--- config.mk ---
export PLATFORM = asap7
export DESIGN_NAME = riscv_lsu
export DESIGN_NICKNAME = d
export VERILOG_FILES = /design/src/rtl/riscv_lsu.sv
export SDC_FILE = /design/constraint.sdc
export NUM_CORES = 1
export LEC_CHECK = 0
export BUFFER_PORTS_ARGS = -buffer_cell BUFx2_ASAP7_75t_R
export CELL_PAD_IN_SITES_DETAIL_PLACEMENT = 1
export CELL_PAD_IN_SITES_GLOBAL_PLACEMENT = 2
export CORE_ASPECT_RATIO = 0.9
export CORE_MARGIN = 1
export CORE_UTILIZATION = 36
export CORNER = WC
export CTS_CLUSTER_DIAMETER = 5
export DETAILED_ROUTE_END_ITERATION = 12
export GPL_ROUTABILITY_DRIVEN = 0
export GPL_TIMING_DRIVEN = 0
export PLACE_DENSITY_LB_ADDON = 0.1
export RECOVER_POWER = 25
export SKIP_CTS_REPAIR_TIMING = 1
export SLEW_MARGIN = 10
export SYNTH_ARGS = -nofsm -noshare
export SYNTH_HDL_FRONTEND = slang
export SYNTH_SLANG_ARGS = --single-unit
--- constraint.sdc ---
# times in ps, capacitances in fF
create_clock -name clk -period 815 [get_ports clk]
set_input_delay 122.25 -clock clk [delete_from_list [all_inputs] [get_ports clk]]
set_output_delay 122.25 -clock clk [all_outputs]
set_load 5 [all_outputs]
--- src/rtl/riscv_lsu.sv ---
// Load/store unit between the MEM stage and the data cache: lane placement, load extension,
// misalignment rejection and read-modify-write for sub-word stores at non-zero offsets.
`ifndef CACHE_D_WRITE_LEN
`define CACHE_D_WRITE_LEN 2
`define CACHE_D_WRITE_SB 2'b00
`define CACHE_D_WRITE_SH 2'b01
`define CACHE_D_WRITE_SW 2'b10
`endif

module riscv_lsu #(
  parameter int unsigned ADDR_W = 32,
  parameter int unsigned DATA_W = 32
) (
  input  logic                          clk,
  input  logic                          rst,
  input  logic                          req_valid,
  output logic                          req_ready,
  input  logic                          req_is_store,
  input  logic [1:0]                    req_size,
  input  logic                          req_unsigned,
  input  logic [ADDR_W-1:0]             req_addr,
  input  logic [DATA_W-1:0]             req_wdata,
  output logic                          resp_valid,
  output logic [DATA_W-1:0]             resp_rdata,
  output logic                          resp_misaligned,
  output logic                          cache_d_write_en,
  output logic [`CACHE_D_WRITE_LEN-1:0] cache_d_write,
  output logic [ADDR_W-1:0]             cache_addr,
  output logic [DATA_W-1:0]             cache_data_to_cache,
  input  logic [DATA_W-1:0]             cache_data_out
);

  typedef enum logic [2:0] {StIdle, StRd, StRdData, StWr1, StWr2, StResp} state_e;

  state_e                          state_q, state_d;
  logic [1:0]                      size_q, size_d;
  logic                            uns_q, uns_d;
  logic                            rmw_q, rmw_d;
  logic [ADDR_W-1:0]               addr_q, addr_d;
  logic [DATA_W-1:0]               wdata_q, wdata_d;
  logic [DATA_W-1:0]               rdata_q, rdata_d;
  logic                            mis_q, mis_d;
  logic [ADDR_W-1:0]               caddr_q, caddr_d;
  logic [DATA_W-1:0]               cdata_q, cdata_d;
  logic [`CACHE_D_WRITE_LEN-1:0]   ckind_q, ckind_d;

  logic                            req_mis;
  logic [7:0]                      ld_byte;
  logic [15:0]                     ld_half;
  logic [DATA_W-1:0]               ld_ext;
  logic [DATA_W-1:0]               merged;

  always_comb begin
    unique case (req_size)
      2'b00:   req_mis = 1'b0;
      2'b01:   req_mis = req_addr[0];
      2'b10:   req_mis = (req_addr[1:0] != 2'b00);
      default: req_mis = 1'b1;
    endcase
  end

  // Lane extraction and extension of the word returned by the cache.
  always_comb begin
    unique case (addr_q[1:0])
      2'b00:   ld_byte = cache_data_out[7:0];
      2'b01:   ld_byte = cache_data_out[15:8];
      2'b10:   ld_byte = cache_data_out[23:16];
      default: ld_byte = cache_data_out[31:24];
    endcase
    ld_half = addr_q[1] ? cache_data_out[31:16] : cache_data_out[15:0];
    unique case (size_q)
      2'b00:   ld_ext = {{24{~uns_q & ld_byte[7]}}, ld_byte};
      2'b01:   ld_ext = {{16{~uns_q & ld_half[15]}}, ld_half};
      default: ld_ext = cache_data_out;
    endcase
  end

  // Merge the store lane(s) into the read word for the full-word write-back.
  always_comb begin
    merged = cache_data_out;
    if (size_q == 2'b00) begin
      unique case (addr_q[1:0])
        2'b00:   merged[7:0]   = wdata_q[7:0];
        2'b01:   merged[15:8]  = wdata_q[7:0];
        2'b10:   merged[23:16] = wdata_q[7:0];
        default: merged[31:24] = wdata_q[7:0];
      endcase
    end else if (addr_q[1]) begin
      merged[31:16] = wdata_q[15:0];
    end else begin
      merged[15:0] = wdata_q[15:0];
    end
  end

  always_comb begin
    state_d = state_q;
    size_d  = size_q;
    uns_d   = uns_q;
    rmw_d   = rmw_q;
    addr_d  = addr_q;
    wdata_d = wdata_q;
    rdata_d = rdata_q;
    mis_d   = mis_q;
    caddr_d = caddr_q;
    cdata_d = cdata_q;
    ckind_d = ckind_q;

    unique case (state_q)
      StIdle: begin
        if (req_valid) begin
          size_d  = req_size;
          uns_d   = req_unsigned;
          addr_d  = req_addr;
          wdata_d = req_wdata;
          rmw_d   = 1'b0;
          mis_d   = req_mis;
          if (req_mis) begin
            rdata_d = '0;
            state_d = StResp;
          end else begin
            caddr_d = {req_addr[ADDR_W-1:2], 2'b00};
            if (!req_is_store) begin
              state_d = StRd;
            end else if (req_size == 2'b10 || req_addr[1:0] == 2'b00) begin
              cdata_d = req_wdata;
              unique case (req_size)
                2'b00:   ckind_d = `CACHE_D_WRITE_SB;
                2'b01:   ckind_d = `CACHE_D_WRITE_SH;
                default: ckind_d = `CACHE_D_WRITE_SW;
              endcase
              state_d = StWr1;
            end else begin
              rmw_d   = 1'b1;
              state_d = StRd;
            end
          end
        end
      end
      StRd: state_d = StRdData;
      StRdData: begin
        if (rmw_q) begin
          cdata_d = merged;
          ckind_d = `CACHE_D_WRITE_SW;
          state_d = StWr1;
        end else begin
          rdata_d = ld_ext;
          state_d = StResp;
        end
      end
      StWr1: state_d = StWr2;
      StWr2: begin
        rdata_d = '0;
        state_d = StResp;
      end
      StResp: state_d = StIdle;
      default: state_d = StIdle;
    endcase
  end

  always_ff @(posedge clk) begin
    if (rst) begin
      state_q <= StIdle;
      size_q  <= 2'b00;
      uns_q   <= 1'b0;
      rmw_q   <= 1'b0;
      addr_q  <= '0;
      wdata_q <= '0;
      rdata_q <= '0;
      mis_q   <= 1'b0;
      caddr_q <= '0;
      cdata_q <= '0;
      ckind_q <= `CACHE_D_WRITE_SW;
    end else begin
      state_q <= state_d;
      size_q  <= size_d;
      uns_q   <= uns_d;
      rmw_q   <= rmw_d;
      addr_q  <= addr_d;
      wdata_q <= wdata_d;
      rdata_q <= rdata_d;
      mis_q   <= mis_d;
      caddr_q <= caddr_d;
      cdata_q <= cdata_d;
      ckind_q <= ckind_d;
    end
  end

  assign req_ready           = (state_q == StIdle);
  assign resp_valid          = (state_q == StResp);
  assign resp_rdata          = rdata_q;
  assign resp_misaligned     = mis_q;
  assign cache_d_write_en    = (state_q == StWr1);
  assign cache_d_write       = ckind_q;
  assign cache_addr          = caddr_q;
  assign cache_data_to_cache = cdata_q;

endmodule

Word level (Yosys, flattened, before mapping)

Index checks and enable logic that the tools add are counted.

Logic and storage cells: 83
Output and inout port bits: 102
Input port bits: 103
Register bits: 122

Eq/ne operators: 17
Muxes and demuxes: 37
Reductions and logical operators: 14
Bitwise operators: 4

Operators by type and width:

| kind               | number |
|---|---|
| $mux 32            | 9 |
| $pmux 32 s2        | 2 |
| $pmux 32 s3        | 1 |
| $mux 16            | 3 |
| $mux 8             | 4 |
| $pmux 8 s3         | 1 |
| $pmux 3 s5         | 1 |
| $mux 2             | 7 |
| $mux 3             | 3 |
| $logic_not 2->1    | 4 |
| $ne 2x2->1 const B | 4 |
| $pmux 2 s2         | 2 |
| $eq 2x1->1 const B | 3 |
| $eq 3x2->1 const B | 2 |
| $eq 3x3->1 const B | 2 |
| $ne 2x1->1 const B | 3 |
| $reduce_and 6->1   | 1 |
| $eq 2x2->1 const B | 2 |
| $reduce_and 4->1   | 1 |
| $reduce_bool 2->1  | 2 |
| $eq 3x1->1 const B | 1 |
| $logic_not 3->1    | 1 |
| $mux 1             | 3 |
| $pmux 1 s3         | 1 |
| 7 further kinds    | 9 |

Depth between registers and ports, before layout

Gate-level depths: netlist of run 1.

Depth in word-level cells: 7
Mapped depth: 10
Mapped depth without buffers: 5

Worst setup path before layout of run 1

No wires, ideal clock.

Path type: flip-flop to flip-flop
From: reg state_q[2]
To: reg cdata_q[0] (netlist: cache_data_to_cache[0])
Required time: 785.0 ps
Data arrival time: 415.6 ps
Library setup time: 30.0 ps
Clock period less this slack: 445.6 ps
Cell stages (with the launch flop): 9
Slack: 369.4 ps
Path through: DFFHQNx1 -> AND3x1 -> BUFx6f -> NAND2x2 -> AO221x1 -> BUFx6f -> BUFx6f -> OR3x1 -> OAI21x1

Cells in the longest elaborated chain, start to end: 3
Elaborated cells on any way between the ends: 10
Classes of those cells: eq/ne: 6; mux: 1; reduce/logical: 3

Ends and longest elaborated chain:

| item                                                      | line | source |
|---|---|---|
| from (decl)                                               | 35   | `state_e state_q, state_d;` |
| from (signal assigned)                                    | 162  | `state_q <= StIdle;` |
| from (signal assigned)                                    | 174  | `state_q <= state_d;` |
| $logic_not 3->1 *                                         | n/a  |  |
| named net req_ready                                       | 17   | `output logic req_ready,` |
| $ne 2x1->1 (no source line), or another cell as far along | n/a  |  |
| $reduce_and 6->1 (no source line)                         | n/a  |  |
| to (signal assigned)                                      | 183  | `cdata_q <= cdata_d;` |
| to (decl)                                                 | 44   | `logic [DATA_W-1:0] cdata_q, cdata_d;` |

The timed path passes the listed nets; every way through them passes the cells marked *.
A chain may end at the register's enable or synchronous reset.

Worst setup path after layout of run 1

From: reg state_q[1]
To: reg ckind_q[0] (netlist: cache_d_write[0])

Cells in the longest elaborated chain, start to end: 3
Elaborated cells on any way between the ends: 10
Classes of those cells: eq/ne: 6; mux: 1; reduce/logical: 3

Ends and longest elaborated chain:

| item                                                      | line | source |
|---|---|---|
| $eq 3x2->1 or $logic_not 3->1 (tied branches)             | 108  | `unique case (state_q)` |
| $ne 2x2->1 (no source line), or another cell as far along | n/a  |  |
| $reduce_and 6->1 (no source line)                         | n/a  |  |
| to (signal assigned)                                      | 172  | `` ckind_q <= `CACHE_D_WRITE_SW; `` |
| to (signal assigned)                                      | 184  | `ckind_q <= ckind_d;` |
| to (decl)                                                 | 45   | `` logic [`CACHE_D_WRITE_LEN-1:0] ckind_q, ckind_d; `` |

Several ways; a longest one is shown, not always the timed one.

==> results of run 1 <==
-- report_power, final --
part	total, mW	internal (mW)	switching (mW)
Clock	0.175	0.117	0.0574
Combinational	0.191	0.0839	0.105
Sequential	0.176	0.166	0.0102
-- sequential cells by signal (all words and copies together) (netlist names) --
register and cells:
resp_rdata 32, wdata_q 16, cache_addr 30, resp_misaligned 1, cache_data_to_cache 32, rmw_q 1
state_q 3, cache_d_write 2, uns_q 1, size_q 2, addr_q 2
-- path summary, 6_finish.rpt --
check                                        startpoint                       to  slack, ps
worst min-delay path                      req_wdata[11]  cache_data_to_cache[11]         52
worst max register to register               state_q[1]         cache_d_write[0]        291
worst min register to register  cache_data_to_cache[26]  cache_data_to_cache[26]         86
worst max-delay path                         state_q[1]         cache_d_write[0]        291
-- through the flow --
step / std cells / util (%) / setup WS, ps
floorplan: 958 / - / 369.4
global placement: 1282 / 42.45 / 283.8
detailed placement: 1282 / 42.45 / 281.3
CTS: 1310 / 44.40 / 305.9
global route: 1310 / 44.36 / 269.4
finish: 1310 / 44.36 / 291.4
-- kinds of logic (layout without fill, tap and decap cells) --
| kind of cell | count (synthesis) | count (layout) | share of synthesized area, % |
|---|---|---|---|
| AND/OR/NAND/NOR | 203 | 203 | 16.24 |
| AO/OA/AOI/OAI | 325 | 325 | 34.46 |
| other | 1 | 2 | 0.03975 |
| buffers and inverters | 306 | 536 | 16.92 |
| flip-flops | 122 | 122 | 32.33 |
-- layout by cell type, fill, tap and decap left out --
cell type,synthesis,routed
OA31x2,1,1
AO22x1,1,1
INVx5,0,1
INVx1,145,145
OAI22x1,22,22
AOI221x1,2,2
OR2x2,20,20
OR3x1,36,36
BUFx10,0,20
OA21x2,35,35
NAND2x1,83,83
OAI21x1,16,16
NAND2x2,1,1
NOR2x1,9,9
AND4x1,2,2
AO221x1,23,23
AND3x1,18,18
BUFx24,0,3
AOI211x1,9,9
TIELOx1,1,2
BUFx2,138,343
BUFx3,17,17
AND5x1,1,1
BUFx4,0,1
BUFx4f,2,3
OA211x2,127,127
AOI21x1,15,15
INVx2,1,1
BUFx6f,3,2
AND2x2,33,33
AO21x1,55,55
AO32x1,19,19
DFFHQNx1,122,122
-- worst max-delay path: cells and delay by family (launching register included) --
family	cells	cell delay, ps
flops	1	73
buf+inv	3	171
compound gates	2	110
simple gates	3	143
-- cell type report --
| cell class | instances | area, µm² |
|---|---|---|
| Clock buffer | 27 | 5.803 |
| Buffer | 160 | 12.10 |
| Timing Repair Buffer | 202 | 14.73 |
| Inverter | 146 | 6.401 |
| Fill cell | 2126 | 168.2 |
| Tie cell | 2 | 0.08748 |
| Multi-Input combinational cell | 528 | 55.80 |
| Tap cell | 122 | 3.558 |
| Clock inverter | 1 | 0.1021 |
| Sequential cell | 122 | 35.58 |
-- layer usage --
layer | routed length (µm) | part of all wire (%) | global-route usage [%] | up-vias
M3 | 1493 | 43 | 19.55 | 551
M2 | 1502 | 43 | 27.36 | 5229
M7 | 0 | 0 | 0 | -
M5 | 160 | 4.6 | 3.432 | 2
M4 | 293 | 8.5 | 3.074 | 149
M6 | 3 | 0.087 | 0 | 0
M1 | - | - | - | 3647
==> summary.txt, run 1 <==
Timing
  • Achievable frequency: 1910 MHz
  • Share of the cycle needed by the critical path after routing: 64.24%
  • Unrepaired setup endpoints after global routing: no
  • Setup TNS: 0 ps
  • Setup clock skew after layout: 7.805 ps
  • Number of max-slew violations in the final report: 0
  • Pin slew with the least headroom to its limit: 172.3 ps
  • Tmin final: 523.6 ps
  • Setup violations, final: 0
  • Hold WS: 52.23 ps
  • Slew HR: 46.14%
  • Number of endpoints with negative hold slack in the final report: 0

Critical path
  • CP Cell Sequence: BUFx2 > AND3x1 > BUFx2 > NAND2x2 > AOI221x1 > BUFx2 > AND4x1 > OA21x2
  • Path depth of the worst reg2reg path: 8
  • Startpoint type of the worst setup path: flip-flop
  • Kind of capture point of the worst setup path: flip-flop
  • Required time at the worst-slack endpoint: 917 ps
  • Crit path arrival time: 625 ps
  • Worst setup path category: flip-flop to flip-flop
  • Top cell by count, worst path: BUFx2
  • Slowest cell on the critical path: BUFx2
  • Slowest stage delay, CP: 78 ps
  • Critical Path Fanout Max: 10

Final layout
  • Net count of the finished layout: 1,282
  • Layout area overhead: 21.92%
  • Antenna diode instance count: 0
  • Final instance area: 134.2 µm²
  • Share of layout cells above drive strength 1: 51.18%

Clock network
  • Clock Sink Count: 122
  • Root buffer cell: BUFx4
  • Clock transition at the register clock pins on the worst setup and hold paths after CTS: 22 ps
  • Number of buffers created by CTS: 17
  • TritonCTS clock tree: done
  • Longest Clk Path Bufs: 2
  • Total number of H-tree levels: 4
  • Latest clock arrival within the worst-skew pair: 124 ps

Route
  • Number of search-and-repair iterations in the first detailed-routing pass: 4
  • Vias after detailed routing: 9,578
  • Starting DRT DRC Count: 258
  • Post-DRT Antenna Nets: 0
  • Vias per cell: 7.311
  • Number of remaining DRC errors: 0
  • Wirelength per Cell: 2.636 µm
  • Total wirelength of the detailed-routed design: 3.453 mm

Yosys
  • Flip-flop cell with the highest count after synthesis: DFFHQNx1
  • Count of yosys warnings during synthesis: 1
  • Most numerous cell in the Yosys netlist: INVx1
  • Leading area contributor after synthesis: DFFHQNx1
  • Cells after synthesis: 957
  • Largest cells by area after synthesis: DFFHQNx1 (32%), OA211x2 (13%), BUFx2 (9.1%), NAND2x1 (6.6%), INVx1 (5.8%)
  • Library cells used by synthesis: 29
  • Seq cells post-synth: 122
  • Mapped cell area: 110.0 µm²
  • Sequential share of the synthesized area: 32.33%
  • Mean post-synth cell area: 0.1150 µm²
  • Fraction of synthesis flops using an asynchronous set or reset pin: 0%
  • Yosys top cell area share: 32.33%
  • Synth cell count leaders: INVx1 (145), BUFx2 (138), OA211x2 (127)

Outcome
  • Outcome: complete, no violations

Power and ir drop
  • Static Leak: 1857 nW
  • Cell Pwr Density: 4039 nW/µm²
  • Power after layout: 541.8 µW
  • Worst IR drop on VDD: 0.001260 V

Die
  • Starting density of the core: 36.39%
  • Area of the die: 379.7 µm²
  • Site row count: 61
  • Number of top-level pins: 205
  • Width of the chip: 20.43 µm
  • Die span in y: 18.59 µm
  • Core ar.: 302.4 µm²

GRT
  • Largest net degree at the start of global routing: 17
  • GRT Overall Usage: 10.86%
  • GR Overflow Total: 0
  • First-pass GRT wire length: 4.987 mm
  • Via count of the first global-routing pass: 8,802

Run
  • Number of max-cap violations: 0

Placement
  • Number of I/O port buffers: 202
  • Cell area after placement: 128.4 µm²
  • Detailed placement HPWL: 2.780 mm

Worst hold path
  • Hold Path Cell Cnt: 3
  • Hold/Removal Path Class: primary input to flip-flop
No activity file was read; power rests on OpenSTA's default activity.
==> run 2, diff against run 1 <==
Settings changed: CORE_UTILIZATION 36 to 34.
Clock period 815 ps to 503 ps, I/O delays scaled along.
==> run 2 against run 1 <==
Against the previous run:
- first-iteration DRC count decreased by 12%
- sequential share of layout area about the same
- worst hold slack got worse by 44 ps
- non-clock buffer count increased by 5
- highest routed layer is now M5
- combinational power increased by 63%
- register-to-register slack got worse by 280 ps
- design area increased by 0.12%
- critical endpoint is now cache_data_to_cache[3]
==> summary.txt, run 2 (synthesis results as in run 1) <==
Outcome
  • Outcome: complete, no violations (unchanged)

Clock network
  • Latest clock arrival within the worst-skew pair: 126 ps (was 124 ps)
  • Clock Sink Count: 122 (unchanged)
  • Total number of H-tree levels: 4 (unchanged)
  • Root buffer cell: BUFx4 (unchanged)
  • Longest Clk Path Bufs: 2 (unchanged)
  • Clock transition at the register clock pins on the worst setup and hold paths after CTS: 22 ps (about the same)
  • Number of buffers created by CTS: 17 (unchanged)
  • TritonCTS clock tree: done (unchanged)

Critical path
  • Worst setup path category: flip-flop to flip-flop (unchanged)
  • Kind of capture point of the worst setup path: flip-flop (unchanged)
  • Crit path arrival time: 592 ps (was 625 ps)
  • Required time at the worst-slack endpoint: 605 ps (was 917 ps)
  • Startpoint type of the worst setup path: flip-flop (unchanged)
  • Critical Path Fanout Max: 10 (unchanged)
  • Start of the worst register-to-register path: state_q[2] (was state_q[1])
  • Crit. Startpoint: state_q[2] (was state_q[1])

Power and ir drop
  • Cell Pwr Density: 6394 nW/µm² (was 4039 nW/µm²)
  • Power after layout: 858.8 µW (was 541.8 µW)
  • Worst IR drop on VDD: 0.002519 V (was 0.001260 V)
  • Static Leak: 1854 nW (was 1857 nW)

Final layout
  • Most common library cell in the layout ignoring fill and taps: BUFx2 (unchanged)
  • Final instance area: 134.3 µm² (was 134.2 µm²)
  • Net count of the finished layout: 1,287 (was 1,282)
  • Most frequent cells in the layout: BUFx2 (349), INVx1 (145), OA211x2 (127) (was BUFx2 (343), INVx1 (145), OA211x2 (127))
  • Final core utilization: 42.45% (was 44.36%)
  • Number of filler instances in the final layout: 2,210 (was 2,126)
  • Layout area overhead: 22.06% (was 21.92%)
  • Antenna diode instance count: 0 (unchanged)
  • Share of layout cells above drive strength 1: 51.63% (was 51.18%)

Route
  • Number of remaining DRC errors: 0 (unchanged)
  • Starting DRT DRC Count: 226 (was 258)
  • Total wirelength of the detailed-routed design: 3.570 mm (was 3.453 mm)
  • Post-DRT Antenna Nets: 0 (unchanged)
  • Vias per cell: 7.360 (was 7.311)
  • Wirelength per Cell: 2.702 µm (was 2.636 µm)
  • Vias after detailed routing: 9,723 (was 9,578)
  • Number of search-and-repair iterations in the first detailed-routing pass: 5 (was 4)

GRT
  • Via count of the first global-routing pass: 8,729 (was 8,802)
  • GRT Overall Usage: 10.78% (was 10.86%)
  • First-pass GRT wire length: 5.176 mm (was 4.987 mm)
  • GR Overflow Total: 0 (unchanged)
  • Largest net degree at the start of global routing: 17 (unchanged)

Timing
  • Unrepaired setup endpoints after global routing: no (unchanged)
  • Tmin final: 490.5 ps (was 523.6 ps)
  • Pin slew with the least headroom to its limit: 147.7 ps (was 172.3 ps)
  • Setup clock skew after layout: 7.079 ps (was 7.805 ps)
  • Achievable frequency: 2039 MHz (was 1910 MHz)
  • Share of the cycle needed by the critical path after routing: 97.52% (was 64.24%)
  • Slew HR: 53.83% (was 46.14%)
  • Number of endpoints with negative hold slack in the final report: 0 (unchanged)
  • Hold WS: 8.526 ps (was 52.23 ps)
  • Setup violations, final: 0 (unchanged)
  • Number of max-slew violations in the final report: 0 (unchanged)
  • Setup TNS: 0 ps (unchanged)

Placement
  • Number of I/O port buffers: 202 (unchanged)
  • Cell area after placement: 128.4 µm² (about the same)
  • Detailed placement HPWL: 2.864 mm (was 2.780 mm)

Die
  • Number of top-level pins: 205 (unchanged)
  • Site row count: 62 (was 61)
  • Area of the die: 399.7 µm² (was 379.7 µm²)
  • Die span in y: 19.07 µm (was 18.59 µm)
  • Core ar.: 316.4 µm² (was 302.4 µm²)
  • Width of the chip: 20.96 µm (was 20.43 µm)
  • Starting density of the core: 34.78% (was 36.39%)

Worst hold path
  • HP Start: req_wdata[1] (was req_wdata[11])
  • Hold/Removal Path Class: primary input to flip-flop (unchanged)

Run
  • Number of max-cap violations: 0 (unchanged)
run 2: cell types whose count changed in the layout (fill, tap and decap cells not counted), moves of 3 or more:
cell	change
BUFx10	-3
BUFx2	+6
BUFx4f	+3
INVx3	+3
run 2: routing by layer:
layer,GRT usage (%),wire (µm),vias up
M1,-,-,3661
M2,27.35,1560,5352
M3,18.65,1525,569
M4,3.652,322,141
M5,3.520,162,0
M6,0,0,0
M7,0,0,-
run 2: final timing paths:
check / slack [ps] / end / cells past startpoint
worst max-delay path: 12 / cache_data_to_cache[3] / 8
worst min-delay path: 9 / cache_data_to_cache[1] / 4
worst max register to register: 12 / cache_data_to_cache[3] / 8
worst min register to register: 86 / cache_data_to_cache[24] / 1
run 2: layout make-up:
cell class                      instances  area [µm²]  share of cell area (%)
Buffer                                160       12.22                   9.097
Clock buffer                           29       5.278                   3.930
Clock inverter                          3      0.2187                  0.1628
Inverter                              146       6.401                   4.766
Multi-Input combinational cell        528       55.81                   41.55
Sequential cell                       122       35.58                   26.49
Tap cell                              124       3.616                   2.692
Tie cell                                2     0.08748                 0.06513
Timing Repair Buffer                  207       15.10                   11.25
run 2: power breakdown:
group	internal (mW)	switching, mW	leakage (nW)
Clock	0.168	0.0939	109
Combinational	0.138	0.172	1420
Sequential	0.268	0.0166	323
run 2: worst max-delay path, cell delays in order (launching register included):
cell and delay (ps):
DFFHQNx1 105, NAND2x1 42, OR2x2 38, BUFx4f 39, AOI221x1 62, BUFx3 61, BUFx3 47, OR3x1 54
OAI21x1 15
run 2: stage by stage:
step / std cells / setup slack [ps]
2_1_floorplan: 958 / 57.41
3_3_place_gp: 1284 / 1.636
3_5_place_dp: 1284 / -0.2955
4_1_cts: 1316 / -2.777
5_1_grt: 1321 / 1.223
6_report: 1321 / 12.47
==> run 3, diff against run 2 <==
Settings changed: REMOVE_ABC_BUFFERS set to 1, SETUP_SLACK_MARGIN set to 20.0, SLEW_MARGIN 10 to 20.
==> run 3 against run 2 <==
Against the previous run:
- combinational power is 3% higher
- critical path depth is 1 higher
- critical endpoint is now cache_data_to_cache[17]
- sequential share of layout area is 0.34 points lower
- flip-flop and latch count did not move
- final cell count is 2.9% lower
- worst hold slack got worse by 2.4 ps
- critical path type unchanged
- clock power is 9.5% higher
- highest routed layer unchanged
==> summary.txt, run 3 (synthesis results as in run 1) <==
Timing
  • Number of endpoints with negative hold slack in the final report: 0 (unchanged)
  • Share of the cycle needed by the critical path after routing: 96.63% (was 97.52%)
  • Setup clock skew after layout: 9.205 ps (was 7.079 ps)
  • Achievable frequency: 2057 MHz (was 2039 MHz)
  • Pin slew with the least headroom to its limit: 158.9 ps (was 147.7 ps)
  • Tmin final: 486.0 ps (was 490.5 ps)
  • Number of max-slew violations in the final report: 0 (unchanged)
  • Setup violations, final: 0 (unchanged)
  • Unrepaired setup endpoints after global routing: yes (was no)
  • Setup TNS: 0 ps (unchanged)
  • Slew HR: 50.35% (was 53.83%)

Placement
  • Detailed placement HPWL: 2.393 mm (was 2.864 mm)
  • Number of I/O port buffers: 202 (unchanged)

Route
  • Vias after detailed routing: 9,255 (was 9,723)
  • Post-DRT Antenna Nets: 0 (unchanged)
  • Starting DRT DRC Count: 177 (was 226)
  • Vias per cell: 7.214 (was 7.360)
  • Detail Route M4 WL: 243 µm (was 322 µm)
  • Number of search-and-repair iterations in the first detailed-routing pass: 4 (was 5)
  • M3 routed wirelength: 1.555 mm (was 1.525 mm)
  • Wire length the detailed router placed on M2: 1.443 mm (was 1.560 mm)
  • Total wirelength of the detailed-routed design: 3.384 mm (was 3.570 mm)
  • Number of remaining DRC errors: 0 (unchanged)
  • Wirelength per Cell: 2.638 µm (was 2.702 µm)

GRT
  • GRT Overall Usage: 9.519% (was 10.78%)
  • Via count of the first global-routing pass: 8,391 (was 8,729)
  • First-pass GRT wire length: 4.733 mm (was 5.176 mm)
  • Largest net degree at the start of global routing: 42 (was 17)
  • GR Overflow Total: 0 (unchanged)

Worst hold path
  • Hold Crit Endpoint: resp_rdata[2] (was cache_data_to_cache[1])
  • HP Start: rst (was req_wdata[1])
  • Hold Path Cell Cnt: 2 (was 4)
  • Hold/Removal Path Class: primary input to flip-flop (unchanged)

Critical path
  • Worst setup path category: flip-flop to flip-flop (unchanged)
  • Kind of capture point of the worst setup path: flip-flop (unchanged)
  • Crit. Startpoint: state_q[1] (was state_q[2])
  • Top cell by count, worst path: BUFx12f (was BUFx3)
  • CP Cell Sequence: AND3x1 > BUFx2 > AOI221x1 > BUFx3 > BUFx6f > BUFx12f > BUFx12f > OA211x2 > AO32x1 (was NAND2x1 > OR2x2 > BUFx4f > AOI221x1 > BUFx3 > BUFx3 > OR3x1 > OAI21x1)
  • Crit Reg-Reg Endpoint: cache_data_to_cache[17] (was cache_data_to_cache[3])
  • Slowest cell on the critical path: DFFHQNx2 (was DFFHQNx1)
  • Startpoint type of the worst setup path: flip-flop (unchanged)
  • Slowest stage delay, CP: 108 ps (was 105 ps)
  • Critical Path Fanout Max: 8 (was 10)
  • Required time at the worst-slack endpoint: 617 ps (was 605 ps)
  • R2r setup slk: 17 ps (was 12 ps)
  • Path depth of the worst reg2reg path: 9 (was 8)
  • Crit path arrival time: 600 ps (was 592 ps)
  • Start of the worst register-to-register path: state_q[1] (was state_q[2])

Outcome
  • Outcome: complete, no violations (unchanged)

Power and ir drop
  • Worst IR drop on VDD: 0.002029 V (was 0.002519 V)
  • Cell Pwr Density: 6562 nW/µm² (was 6394 nW/µm²)
  • Power after layout: 895.8 µW (was 858.8 µW)
  • Static Leak: 1907 nW (was 1854 nW)

Clock network
  • Total number of H-tree levels: 4 (unchanged)
  • TritonCTS clock tree: done (unchanged)
  • Clock Sink Count: 122 (unchanged)
  • Latest clock arrival within the worst-skew pair: 126 ps (about the same)
  • Clock transition at the register clock pins on the worst setup and hold paths after CTS: 23 ps (was 22 ps)
  • Root buffer cell: BUFx4 (unchanged)
  • Number of buffers created by CTS: 17 (unchanged)
  • Longest Clk Path Bufs: 2 (unchanged)

Final layout
  • Net count of the finished layout: 1,251 (was 1,287)
  • Most common library cell in the layout ignoring fill and taps: BUFx2 (unchanged)
  • Register area: 35.69 µm² (was 35.58 µm²)
  • Number of filler instances in the final layout: 2,129 (was 2,210)
  • Most frequent cells in the layout: BUFx2 (281), INVx1 (140), OA211x2 (127) (was BUFx2 (349), INVx1 (145), OA211x2 (127))
  • Share of layout cells above drive strength 1: 51.42% (was 51.63%)
  • Area taken by multi-input logic gates: 56.57 µm² (was 55.81 µm²)
  • Antenna diode instance count: 0 (unchanged)
  • Layout area overhead: 24.06% (was 22.06%)

Die
  • Site row count: 62 (unchanged)
  • Number of top-level pins: 205 (unchanged)
  • Width of the chip: 20.96 µm (unchanged)
  • Starting density of the core: 34.78% (unchanged)
  • Area of the die: 399.7 µm² (unchanged)
  • Die span in y: 19.07 µm (unchanged)
  • Core ar.: 316.4 µm² (unchanged)

Run
  • Number of max-cap violations: 0 (unchanged)
[run 3: cell types whose count changed in the layout (fill, tap and decap cells not counted), moves of 3 or more]
cell / delta
BUFx2: -68
BUFx6f: +13
BUFx10: +3
BUFx16f: +3
INVx1: -5
DFFHQNx1: -7
BUFx12f: +5
BUFx3: -11
DFFHQNx2: +6
BUFx4f: +4
INVx6: +4
[run 3: worst max-delay path by stage]
stage / cells past startpoint / slack [ps] / endpoint
6_report: 9 / 17 / cache_data_to_cache[17]
5_1_grt: 7 / 5 / cache_addr[10]
4_1_cts: 9 / -244 / cache_data_to_cache[17]
3_5_place_dp: 9 / -236 / cache_data_to_cache[17]
3_3_place_gp: 5 / -443 / resp_rdata[21]
2_1_floorplan: 5 / -244 / resp_rdata[16]
[run 3: stage by stage]
stage,hold WS (ps),cells,setup slack (ps),cell area (µm²),util [%]
after floorplan,66.77,798,-243.8,97.86,-
after global placement,85.36,1124,-443.5,116.2,36.73
after detailed placement,85.25,1164,-236.0,122.2,38.62
after CTS,-5.518,1194,-244.0,128.2,40.51
after global routing,1.514,1283,5.440,136.5,43.15
final,6.169,1283,16.97,136.5,43.15
[run 3: where the power goes]
part           total (mW)  switching [mW]  internal, mW  leakage (nW)
sequential          0.288          0.0189         0.269           328
combinational       0.321           0.171         0.148          1460
clock               0.287           0.106         0.180           124
[run 3: worst max-delay path: cells and delay by family, from the launching register on]
family / cells / cell delay, ps
AOI/OAI and AO/OA: 3 / 124
buffers and inverters: 5 / 169
DFF: 1 / 108
and+or+nand+nor: 1 / 69
[run 3: per-layer routing]
metal | vias up | GRT usage [%] | share of wire, %
M7 | - | 0 | 0
M3 | 438 | 17.79 | 46
M5 | 0 | 3.143 | 4.2
M1 | 3596 | - | -
M4 | 132 | 3.120 | 7.2
M6 | 0 | 0 | 0
M2 | 5089 | 22.66 | 43
[run 3: area by class of cell]
cell class              count  area share, %
inverters                 146          4.870
clock buffers              21          3.749
flip-flops and latches    122          26.15
well taps                 124          2.649
multi-input cells         532          41.44
tie cells                   2        0.06408
repair buffers            327          20.45
clock inverters             9         0.6301
